--- src/rtl/mux2_rr_arbiter_pkg.sv ---
// Shared constants for the two-source round-robin arbiter: state encoding,
// default burst limit and the burst counter width helper.
package mux2_rr_arbiter_pkg;

    localparam logic [1:0] ST_IDLE   = 2'd0;
    localparam logic [1:0] ST_GRANT0 = 2'd1;
    localparam logic [1:0] ST_GRANT1 = 2'd2;

    localparam int unsigned DEFAULT_MAX_BURST = 4;

    // ceil(log2(max_burst + 1)), never less than one bit
    function automatic int unsigned burst_cnt_width(input int unsigned max_burst);
        int unsigned w;
        w = 0;
        while ((32'd1 << w) < (max_burst + 32'd1)) begin
            w = w + 32'd1;
        end
        return (w == 0) ? 32'd1 : w;
    endfunction

endpackage

--- src/rtl/mux2_dataflow_bus.sv ---
// Purely combinational 2:1 payload selector driven by the arbiter grant.
module mux2_dataflow_bus #(
    parameter int unsigned DATA_W = 8
) (
    input  logic              sel,
    input  logic [DATA_W-1:0] in0_data,
    input  logic [DATA_W-1:0] in1_data,
    output logic [DATA_W-1:0] data_c
);

    assign data_c = sel ? in1_data : in0_data;

endmodule

--- src/rtl/mux2_rr_arbiter.sv ---
// Two-source round-robin arbiter with burst hold; owns the mux select and
// drives a single registered valid/ready output stage.
module mux2_rr_arbiter
    import mux2_rr_arbiter_pkg::*;
#(
    parameter int unsigned DATA_W    = 8,
    parameter int unsigned MAX_BURST = DEFAULT_MAX_BURST
) (
    input  logic              clk,
    input  logic              rst_n,
    input  logic              in0_valid,
    input  logic [DATA_W-1:0] in0_data,
    output logic              in0_ready,
    input  logic              in1_valid,
    input  logic [DATA_W-1:0] in1_data,
    output logic              in1_ready,
    output logic              sel,
    output logic              out_valid,
    output logic [DATA_W-1:0] out_data,
    input  logic              out_ready
);

    localparam int unsigned      CNT_W      = burst_cnt_width(MAX_BURST);
    localparam logic [CNT_W-1:0] BURST_LAST = CNT_W'(MAX_BURST - 1);

    logic [1:0]        state;
    logic [1:0]        state_next;
    logic              last;
    logic              last_next;
    logic [CNT_W-1:0]  burst_cnt;
    logic [CNT_W-1:0]  burst_cnt_next;

    logic              space_c;
    logic              xfer_c;
    logic              cur_src_c;
    logic              grant_valid_c;
    logic              other_valid_c;
    logic [1:0]        other_state_c;
    logic [DATA_W-1:0] mux_data_c;

    mux2_dataflow_bus #(
        .DATA_W (DATA_W)
    ) u_bus (
        .sel      (sel),
        .in0_data (in0_data),
        .in1_data (in1_data),
        .data_c   (mux_data_c)
    );

    // Readies follow out_ready combinationally so a full register can drain and refill in one edge
    assign space_c   = !out_valid || out_ready;
    assign in0_ready = (state == ST_GRANT0) && space_c;
    assign in1_ready = (state == ST_GRANT1) && space_c;
    assign xfer_c    = (in0_valid && in0_ready) || (in1_valid && in1_ready);

    assign cur_src_c     = (state == ST_GRANT1);
    assign grant_valid_c = cur_src_c ? in1_valid : in0_valid;
    assign other_valid_c = cur_src_c ? in0_valid : in1_valid;
    assign other_state_c = cur_src_c ? ST_GRANT0 : ST_GRANT1;

    always_comb begin
        state_next     = state;
        last_next      = last;
        burst_cnt_next = burst_cnt;
        case (state)
            ST_IDLE: begin
                burst_cnt_next = '0;
                if (in0_valid && in1_valid) begin
                    state_next = last ? ST_GRANT0 : ST_GRANT1;
                end else if (in0_valid) begin
                    state_next = ST_GRANT0;
                end else if (in1_valid) begin
                    state_next = ST_GRANT1;
                end
            end
            ST_GRANT0, ST_GRANT1: begin
                if (!grant_valid_c) begin
                    // Granted source went quiet: hand over or park
                    last_next      = cur_src_c;
                    burst_cnt_next = '0;
                    state_next     = other_valid_c ? other_state_c : ST_IDLE;
                end else if (space_c) begin
                    if (burst_cnt == BURST_LAST) begin
                        burst_cnt_next = '0;
                        if (other_valid_c) begin
                            state_next = other_state_c;
                            last_next  = cur_src_c;
                        end
                    end else begin
                        burst_cnt_next = burst_cnt + CNT_W'(1);
                    end
                end
            end
            default: begin
                state_next     = ST_IDLE;
                burst_cnt_next = '0;
            end
        endcase
    end

    always_ff @(posedge clk or negedge rst_n) begin
        if (!rst_n) begin
            state     <= ST_IDLE;
            sel       <= 1'b0;
            last      <= 1'b1;
            burst_cnt <= '0;
        end else begin
            state     <= state_next;
            sel       <= (state_next == ST_GRANT1);
            last      <= last_next;
            burst_cnt <= burst_cnt_next;
        end
    end

    // Output stage: load on transfer, otherwise drain when the sink takes the word
    always_ff @(posedge clk or negedge rst_n) begin
        if (!rst_n) begin
            out_valid <= 1'b0;
            out_data  <= '0;
        end else if (xfer_c) begin
            out_valid <= 1'b1;
            out_data  <= mux_data_c;
        end else if (out_ready) begin
            out_valid <= 1'b0;
        end
    end

endmodule

--- config.mk ---
export PLATFORM = ihp-sg13g2
export DESIGN_NAME = mux2_rr_arbiter
export DESIGN_NICKNAME = d
export VERILOG_FILES = /design/src/rtl/mux2_rr_arbiter_pkg.sv /design/src/rtl/mux2_dataflow_bus.sv /design/src/rtl/mux2_rr_arbiter.sv
export SDC_FILE = /design/constraint.sdc
export NUM_CORES = 1
export LEC_CHECK = 0
export ABC_CLOCK_PERIOD_IN_PS = 2100
export BUFFER_PORTS_ARGS = -buffer_cell sg13g2_buf_2
export CAP_MARGIN = 20
export CORE_AREA = 20 20 83 86
export CTS_BUF_LIST = sg13g2_buf_16
export DETAILED_ROUTE_END_ITERATION = 12
export DIE_AREA = 0 0 103 106
export PLACE_DENSITY = 0.62
export SYNTH_ARGS = -nofsm -noshare
export SYNTH_HDL_FRONTEND = slang
export SYNTH_SLANG_ARGS = --single-unit
--- constraint.sdc ---
create_clock -name clk -period 2.1 [get_ports clk]
set_input_delay 0.105 -clock clk [delete_from_list [all_inputs] [get_ports clk]]
set_output_delay 0.105 -clock clk [all_outputs]
set_load 0.1 [all_outputs]
==> results.md, run 1 <==
* Status: complete, no violations
* Min cycle time layout at 1.13 ns
* DR WL/cell at 25.7 um
* Reg power frac at 0.362
* LEAKAGE at 131 nW
* Flip-flop and latch count after synthesis at 15
* Postcts setup bufs at 0
* CTS tree: done
* GRT Residual Overflow at 0
* Top-area cell type share of the netlist area at 0.514
* Post-detailed-route DRC marker count at 0
* Max Fclk at around 890 MHz
* Layout area overhead at 36.4%
* Worst R2R End: out_data[3]$_DFFE_PN0P_
* Min-Delay Path Class: primary input to async pin
* Clk pin slew, worst setup/hold paths at 0.02 ns
* Clock skew at 0.00131 ns
* Avg Cell Area, Syn at roughly 20 um^2
* Crit path launch type: flop
* Initial Util at 0.379
* Commonest non-fill, non-tap cells in the layout: buf_2, mux2_1, dfrbpq_1
* Actual slew at the worst max-slew pin at 0.238 ns
* # setup viols final at 0
* Detailed Route Iter0 Violations at 26
* Total Neg Setup Slack at 0 ns
* Psw at 0.506 mW
* Number of global-route vias before repair at approximately 650
* Via count at 608
* Reg2Reg Depth at 4
* RSZ-0062 raised after global routing: false
* Fillers at between 200 and 250
* DRT Wirelength at 2830 um
* Combinational share of power at 0.335
* First-pass GRT wire length at 4260 um
* Post-CTS resize count at 0
* Power density over the cells at 765 nW/um^2
* Max-fanout violation count at 0
* Synthesized Nets at 91
* Setup slack, reg-to-reg at about 1 ns
* Gate Count Post-Synth at 70
* Sw frac at 0.339
* Max-Cap Viols at 0
* Final GP Congestion at a little over 0.5
* Final antenna-violating net count at 0
* Setup Crit Path Kind: flop to flop
* Vias per std cell at 5.53
* Clock share of power at 0.303
* Worst-path maximum fanout at 8
* CTS Buf Count at 5
* Synth warn at 1
* Ant. Diodes at 0
* Root buffer cell: buf_16
* Power Internal at 0.987 mW
* Hold_buf cts at 0
* Largest net degree at the start of global routing at 9
* Row cnt at 16
* Synthesized area at ~1400 um^2
* Port buffer count at 32
* Clock Path Buffers at 2
* Core area at 3770 um^2
* Total GRT Usage at 0.0384
* Critical path arrival at approximately 1.1 ns
* Worst-Skew Late Latency at 0.13 ns
* Tapcell count at 0
* Post-synth top area cell: dfrbpq_1
* Die height at about 110 um
* Sink Count at 15
* Post-route total power at 1.49 mW
* Hold slack at 0.175 ns
* Relative slew slack at 0.905
* Layout Nets at 132
* Predominant post-synthesis flop cell: dfrbpq_1
* Synth unique cells at 20
* Die W at 103 um
* Most common cell after layout, fill and taps aside: buf_2
* Proportion of layout cells with a drive suffix above 1 at 0.364
* Drt pass-1 iters at 4
* Die ar. at 10,900 um^2
* H-tree levels at 2
* Max Slew Vio Count at 0
* I/O Pins at 33
* Initial antenna violation count at 0
* Dominant cells by area after synthesis: dfrbpq_1, mux2_1, nand2_1, nor2_1, and4_1
* Reg-to-Reg Start: state[0]$_DFF_PN0_
* CP Data Required Time at 2.11 ns
* Sequential fraction of the synthesis area at 0.514
* Crit share post-route at 0.536
* Final Hold Vio Count at 0
* Setup crit end kind: flop
* Post-DP HPWL at 2290 um
* Worst vdd ir at between 4 and 5 mV
==> critical path, cell delays in order (launching register included) <==
cell	delay, ns
dfrbpq_1	0.25
nor2b_1	0.14
a22oi_1	0.16
nor2_2	0.24
mux2_1	0.22
==> routing by layer <==
layer   global-route usage  wire length [um]
Metal5                   0                 0
Metal4                   0                21
Metal3              0.0632              1390
Metal2              0.0952              1420
==> power groups by stage <==
stage / Clock (mW) / Sequential, mW / Combinational [mW]
5_1_grt: 0.469 / 0.549 / 0.523
2_1_floorplan: 0 / 0.815 / 0.129
6_report: 0.452 / 0.540 / 0.500
3_3_place_gp: 0 / 0.544 / 0.501
4_1_cts: 0.455 / 0.542 / 0.506
3_5_place_dp: 0 / 0.544 / 0.505
==> how the worst max path moves through the flow <==
stage                       start                      end  slack, ns  cells after the start
2_1_floorplan       sel$_DFF_PN0_                in1_ready       0.45                      4
3_3_place_gp        sel$_DFF_PN0_  out_data[7]$_DFFE_PN0P_       1.02                      4
3_5_place_dp   state[0]$_DFF_PN0_  out_data[3]$_DFFE_PN0P_       0.95                      4
4_1_cts        state[0]$_DFF_PN0_  out_data[3]$_DFFE_PN0P_       0.95                      4
5_1_grt        state[0]$_DFF_PN0_  out_data[3]$_DFFE_PN0P_       0.89                      4
6_report       state[0]$_DFF_PN0_  out_data[3]$_DFFE_PN0P_       0.97                      4
==> cell usage after synthesis, types with 2 or more instances <==
library cell and n:
nand2_1 9, dfrbpq_1 15, nand3_1 2, and4_1 2, nand2b_1 3, nor2_1 6
mux2_1 19, nor2b_1 2
==> sequential cells by signal, summed over array words and instances, names as in the netlist <==
signal     cells
last           1
out_valid      1
state          1
burst_cnt      3
out_data       8
sel            1
==> per-stage QoR <==
stage / setup slack [ns] / cells / util / area (um^2)
6_report: 0.975 / 110 / 0.517 / 1950
5_1_grt: 0.887 / 110 / 0.517 / 1950
4_1_cts: 0.954 / 110 / 0.517 / 1950
3_5_place_dp: 0.951 / 104 / 0.455 / 1720
3_3_place_gp: 1.02 / 104 / 0.455 / 1720
2_1_floorplan: 0.445 / 70 / - / 1430
==> cell type report <==
class                      count  area [um^2]  area share
clock inverter                 1         5.44     0.00279
sequential                    15          735       0.377
inverter                       1         5.44     0.00279
timing repair buffer          36          319       0.164
multi-input combinational     52          659       0.338
clock buffer                   5          227       0.116
==> logic make-up (layout without fill, tap and decap cells) <==
family / after synthesis / count (layout) / share of synthesized area
simple gates: 27 / 27 / 0.169
flops: 15 / 15 / 0.514
mux: 19 / 19 / 0.241
compound gates: 4 / 4 / 0.0304
xor+xnor: 2 / 2 / 0.0203
buf+inv: 3 / 43 / 0.0254
No activity file was read; power rests on OpenSTA's default activity.
==> run 2: changes to the inputs <==
ABC_CLOCK_PERIOD_IN_PS = 1100   (was 2100)
clock period = 1.1 ns   (was 2.1 ns; I/O delays follow)
==> run 2 against run 1 <==
  * Sequential share of layout area decreased by 1.4 points
  * Worst setup slack got worse by 0.82 ns
  * Largest power group unchanged
  * Sequential power increased by 91%
==> results.md, run 2 (synthesis gave the netlist of run 1 again) <==
* Min-Delay Path Class: primary input to async pin
* Setup crit end kind: flop
* Psw at 0.973 mW (+93%)
* Hold slack at 0.0932 ns (-0.0822 ns)
* Die W at 103 um (unchanged)
* RSZ-0062 raised after global routing: false
* Final Hold Vio Count at 0 (unchanged)
* Proportion of layout cells with a drive suffix above 1 at 0.407 (+0.0434)
* Number of global-route vias before repair at 683 (+4.9%)
* Post-route total power at 2.89 mW (+94%)
* Final std cells w/o fill at 113 (+2.7%)
* LEAKAGE at 126 nW (-3.7%)
* Initial antenna violation count at 0 (unchanged)
* Post-CTS resize count at 0 (unchanged)
* Hold_buf cts at 0 (unchanged)
* Crit path launch type: flop
* Placed cells at 105 (+0.96%)
* Vias per std cell at 5.71 (+3.3%)
* Setup Crit Path Kind: flop to flop
* Slack of the critical path at 0.159 ns (-0.816 ns)
* Clock share of power at 0.302 (about the same)
* Slowest library cell on the worst path: dfrbpq_1
* DP Worst Slack at 0.0477 ns (-0.904 ns)
* Ant. Diodes at 0 (unchanged)
* H-tree levels at 2 (unchanged)
* Max reg flops at 8 (unchanged)
* Power Internal at 1.92 mW (+94%)
* Post-detailed-route DRC marker count at 0 (unchanged)
* Detailed Route Iter0 Violations at 44 (+69%)
* Sw frac at 0.337 (-0.00215)
* Power density over the cells at 1420 nW/um^2 (+85%)
* Actual slew at the worst max-slew pin at 0.216 ns (-0.0220 ns)
* Tapcell count at 0 (unchanged)
* Slowest stage delay, CP at 0.25 ns (about the same)
* Row cnt at 16 (unchanged)
* CTS tree: done
* Clock skew at 0.00140 ns (+0.0000880 ns)
* Port buffer count at 32 (unchanged)
* Status: complete, no violations
* Layout area overhead at 42.5%
* DRT Wirelength at 2770 um (-2.2%)
* Reg power frac at 0.356 (-0.006)
* Worst-Skew Late Latency at 0.13 ns (about the same)
* I/O Pins at 33 (unchanged)
* Sink Count at 15 (unchanged)
* Commonest non-fill, non-tap cells in the layout: buf_2, mux2_1, dfrbpq_1
* Final GP Congestion at 0.560 (+10%)
* Min cycle time layout at 0.941 ns (-0.184 ns)
* Clock Path Buffers at 2 (unchanged)
* Root buffer cell: buf_16
* Worst-path maximum fanout at 8 (unchanged)
* Via count at 645 (+6.1%)
* Crit share post-route at 0.856 (+0.320)
* CP bufs+invs at 1 (+1)
* Critical path arrival at 0.95 ns (-0.19 ns)
* GRT Residual Overflow at 0 (unchanged)
* CP Data Required Time at 1.11 ns (-1.00 ns)
* Max-Cap Viols at 0 (unchanged)
* Layout Nets at 134 (+1.5%)
* Drt pass-1 iters at 2 (-2)
* Largest registers: out_data x8, burst_cnt x3
* Post-DP HPWL at 2200 um (-3.6%)
* Max-fanout violation count at 0 (unchanged)
* Top reg by flops: out_data
* Die height at 106 um (unchanged)
* # setup viols final at 0 (unchanged)
* Initial Util at 0.379 (unchanged)
* Final Cell Area at 2040 um^2 (+4.5%)
* Placed cell areas at 1780 um^2 (+3.4%)
* Total GRT Usage at 0.0385 (+0.0000963)
* Relative slew slack at 0.914 (+0.00875)
* Largest net degree at the start of global routing at 9 (unchanged)
* Final antenna-violating net count at 0 (unchanged)
* Worst vdd ir at 5.87 mV (+40%)
* Utilization after layout at 0.540 (+0.0231)
* Max Slew Vio Count at 0 (unchanged)
* Clk pin slew, worst setup/hold paths at 0.02 ns (about the same)
* Critical Path, Cell by Cell: nor2b_1 > a22oi_1 > nor2_2 > buf_8 > mux2_1
* Most common cell after layout, fill and taps aside: buf_2
* DR WL/cell at 24.5 um (-4.8%)
* Total Neg Setup Slack at 0 ns (unchanged)
* Combinational share of power at 0.342 (+0.007)
* First-pass GRT wire length at 4280 um (+0.68%)
* CTS Buf Count at 5 (unchanged)
* Max Fclk at 1060 MHz (+20%)
* Core area at 3770 um^2 (unchanged)
* Family with the most delay on the worst path: flip-flops
* Die ar. at 10,900 um^2 (unchanged)
[run 2: cell types whose count changed in the layout (fill, tap and decap cells not counted), sizes merged]
cell,previous run,this run
buf,41,43
inv,2,3
[run 2: power by group through the flow]
stage	combinational (mW)	clock, mW	sequential (mW)
finish	0.988	0.873	1.03
global route	1.03	0.909	1.05
CTS	0.993	0.883	1.03
detailed placement	0.988	0	1.04
global placement	0.980	0	1.04
floorplan	0.251	0	1.56
[run 2: layer usage]
layer | up-vias | routed length (um) | track usage
Metal5 | - | 0 | 0
Metal2 | 301 | 1280 | 0.0860
Metal1 | 344 | - | -
Metal3 | 0 | 1490 | 0.0701
Metal4 | 0 | 0 | 0
[run 2: timing repair]
item / in CTS / in global routing
endpoints found under the setup margin: 0 / 8
endpoints found under the hold margin: 0 / 0
setup buffers: 0 / 1
[run 2: final cells by class]
type	count	area [um^2]
fill	205	1740
sequential	15	738
multi-input combinational	52	670
timing repair buffer	38	386
clock buffer	5	227
clock inverter	2	10.9
inverter	1	5.44
[run 2: worst paths after layout]
kind,startpoint,end,slack (ns),cells past startpoint
worst max-delay path,state[0]$_DFF_PN0_,out_data[6]$_DFFE_PN0P_,0.16,5
worst min-delay path,rst_n,burst_cnt[1]$_DFFE_PN0P_,0.09,1
worst max register to register,state[0]$_DFF_PN0_,out_data[6]$_DFFE_PN0P_,0.16,5
worst min register to register,burst_cnt[2]$_DFFE_PN0P_,burst_cnt[2]$_DFFE_PN0P_,0.29,2
max in group asynchronous,rst_n,sel$_DFF_PN0_,0.73,2
min in group clk,in0_valid,last$_DFFE_PN1P_,0.13,2
==> run 3: changes to the inputs <==
PLACE_DENSITY = default   (was 0.62)
PLACE_DENSITY_LB_ADDON = 0.1   (was default)
==> run 3 against run 2 <==
  * Combinational power fell by 0.9%
  * Critical path type unchanged
  * Highest routed layer unchanged
  * First-iteration DRC count shrank 48%
  * Maximum frequency down 9.6%
==> results.md, run 3 (synthesis gave the netlist of run 1 again) <==
* Status: complete, no violations
* Max-fanout violation count at 0 (unchanged)
* Power density over the cells at 1430 nW/um^2 (+0.58%)
* Worst R2R End: out_data[2]$_DFFE_PN0P_
* Port buffer count at 32 (unchanged)
* Worst-Skew Late Latency at 0.13 ns (about the same)
* Worst-path maximum fanout at 8 (unchanged)
* Total GRT Usage at 0.0394 (+0.000867)
* Crit path launch type: flop
* Placed cells at 106 (+0.95%)
* Die height at 106 um (unchanged)
* Clock share of power at 0.302 (about the same)
* Relative slew slack at 0.903 (-0.0111)
* Power Internal at 1.91 mW (-0.43%)
* Worst vdd ir at 7.26 mV (+24%)
* Slowest library cell on the worst path: dfrbpq_1
* Setup slack, reg-to-reg at 0.06 ns (-0.10 ns)
* Reg power frac at 0.358 (+0.002)
* Critical path arrival at 1.05 ns (+0.10 ns)
* Hold_buf cts at 0 (unchanged)
* Psw at 0.975 mW (+0.18%)
* Final Hold Vio Count at 0 (unchanged)
* Hold wc startpoint: in1_valid
* Largest registers: out_data x8, burst_cnt x3
* Actual slew at the worst max-slew pin at 0.244 ns (+0.0278 ns)
* Family with the most delay on the worst path: simple AND/OR/NAND/NOR gates
* Post-route total power at 2.89 mW (-0.22%)
* Layout area overhead at 41.4%
* Vias per std cell at 5.42 (-5.0%)
* H-tree levels at 2 (unchanged)
* Slowest stage delay, CP at 0.24 ns (about the same)
* DR WL/cell at 25.4 um (+3.5%)
* Post-CTS resize count at 0 (unchanged)
* Initial Util at 0.379 (unchanged)
* Number of global-route vias before repair at 668 (-2.2%)
* Core area at 3770 um^2 (unchanged)
* CP Data Required Time at 1.11 ns (about the same)
* DRT Wirelength at 2870 um (+3.5%)
* Hold depth at 2
* WHS Endpoint: sel$_DFF_PN0_
* Die ar. at 10,900 um^2 (unchanged)
* CTS Buf Count at 5 (unchanged)
* Ant. Diodes at 0 (unchanged)
* Min cycle time layout at 1.04 ns (+0.100 ns)
* Top reg by flops: out_data
* Post-DP HPWL at 2250 um (+2.1%)
* Layout Nets at 134 (unchanged)
* CP bufs+invs at 0 (-1)
* LEAKAGE at 125 nW (-0.51%)
* Row cnt at 16 (unchanged)
* Detailed Route Iter0 Violations at 23 (-48%)
* Final Cell Area at 2020 um^2 (-0.80%)
* Clock skew at 0.000787 ns (-0.000614 ns)
* Post-detailed-route DRC marker count at 0 (unchanged)
* Crit share post-route at 0.947 (+0.0911)
* I/O Pins at 33 (unchanged)
* Die W at 103 um (unchanged)
* Min-Delay Path Class: primary input to flop
* Largest net degree at the start of global routing at 9 (unchanged)
* Setup crit end kind: flop
* Max Fclk at 960 MHz (-9.6%)
* Max Slew Vio Count at 0 (unchanged)
* Combinational share of power at 0.339 (-0.003)
* GRT Residual Overflow at 0 (unchanged)
* Via count at 613 (-5.0%)
* Final std cells w/o fill at 113 (unchanged)
* CTS tree: done
* Drt pass-1 iters at 3 (+1)
* Setup Crit Path Kind: flop to flop
* Placed cell areas at 1780 um^2 (+0.41%)
* Tapcell count at 0 (unchanged)
* # setup viols final at 0 (unchanged)
* RSZ-0062 raised after global routing: false
* Reg-to-Reg Start: state[0]$_DFF_PN0_
* Root buffer cell: buf_16
* Reg2Reg Depth at 4 (-1)
* Commonest non-fill, non-tap cells in the layout: buf_2, mux2_1, dfrbpq_1
* Clk pin slew, worst setup/hold paths at 0.02 ns (about the same)
* Final GP Congestion at 0.534 (-4.6%)
* Sink Count at 15 (unchanged)
* First-pass GRT wire length at 4340 um (+1.3%)
* Initial antenna violation count at 0 (unchanged)
* Proportion of layout cells with a drive suffix above 1 at 0.398 (-0.00885)
* Most common cell after layout, fill and taps aside: buf_2
* Sw frac at 0.338 (+0.00136)
* Clock Path Buffers at 2 (unchanged)
* Max-Cap Viols at 0 (unchanged)
* Max reg flops at 8 (unchanged)
* Critical Path, Cell by Cell: nor2b_1 > a22oi_1 > nor2_2 > mux2_1
* Final antenna-violating net count at 0 (unchanged)
[run 3: changes by cell type in the layout (fill, tap and decap cells not counted)]
cell   delta
buf_1     +1
buf_8     -1
[run 3: metrics by stage]
step / worst slack, ns / hold WS, ns / util / setup TNS (ns)
after floorplan: -0.102 / 0.137 / - / -0.891
after global placement: 0.0985 / 0.262 / 0.473 / 0
after detailed placement: 0.0642 / 0.257 / 0.473 / 0
after CTS: 0.0643 / 0.118 / 0.536 / 0
after global routing: 0.00213 / 0.127 / 0.536 / 0
final: 0.0584 / 0.123 / 0.536 / 0
[run 3: layer usage]
metal   global-route usage  wire length (um)  share of wire  up-vias
Metal2              0.0956              1510           0.53      273
Metal1                   -                 -              -      340
Metal3              0.0662              1360           0.47        0
Metal4                   0                 0              0        0
Metal5                   0                 0              0        -
[run 3: worst reg2reg max path, stage by stage (launching register included)]
cell	delay (ns)
dfrbpq_1	0.24
nor2b_1	0.13
a22oi_1	0.10
nor2_2	0.23
mux2_1	0.22
[run 3: cell type report]
type	instances	area (um^2)
clock buffer	5	227
clock inverter	2	10.9
fill	212	1750
inverter	1	5.44
multi-input combinational	52	670
sequential	15	738
timing repair buffer	38	370
[run 3: what timing repair did]
action                                  CTS  global route
setup buffers                             0             0
hold endpoints to repair                  0             0
endpoints found under the setup margin    0             1
[run 3: power by group through the flow]
stage	Combinational [mW]	Clock, mW	Sequential, mW
after floorplan	0.251	0	1.56
after global placement	0.984	0	1.04
after detailed placement	0.987	0	1.04
after CTS	0.992	0.884	1.04
after global routing	1.02	0.914	1.05
final	0.979	0.873	1.03
[run 3: worst max path at each step]
stage                                   from                 endpoint  slack (ns)  cells past startpoint
after floorplan                sel$_DFF_PN0_  out_data[0]$_DFFE_PN0P_       -0.10                      5
after global placement    state[0]$_DFF_PN0_  out_data[6]$_DFFE_PN0P_         0.1                      4
after detailed placement  state[0]$_DFF_PN0_  out_data[3]$_DFFE_PN0P_        0.06                      4
after CTS                 state[0]$_DFF_PN0_  out_data[4]$_DFFE_PN0P_        0.06                      4
after global routing      state[0]$_DFF_PN0_  out_data[4]$_DFFE_PN0P_       0.002                      4
final                     state[0]$_DFF_PN0_  out_data[2]$_DFFE_PN0P_        0.06                      4
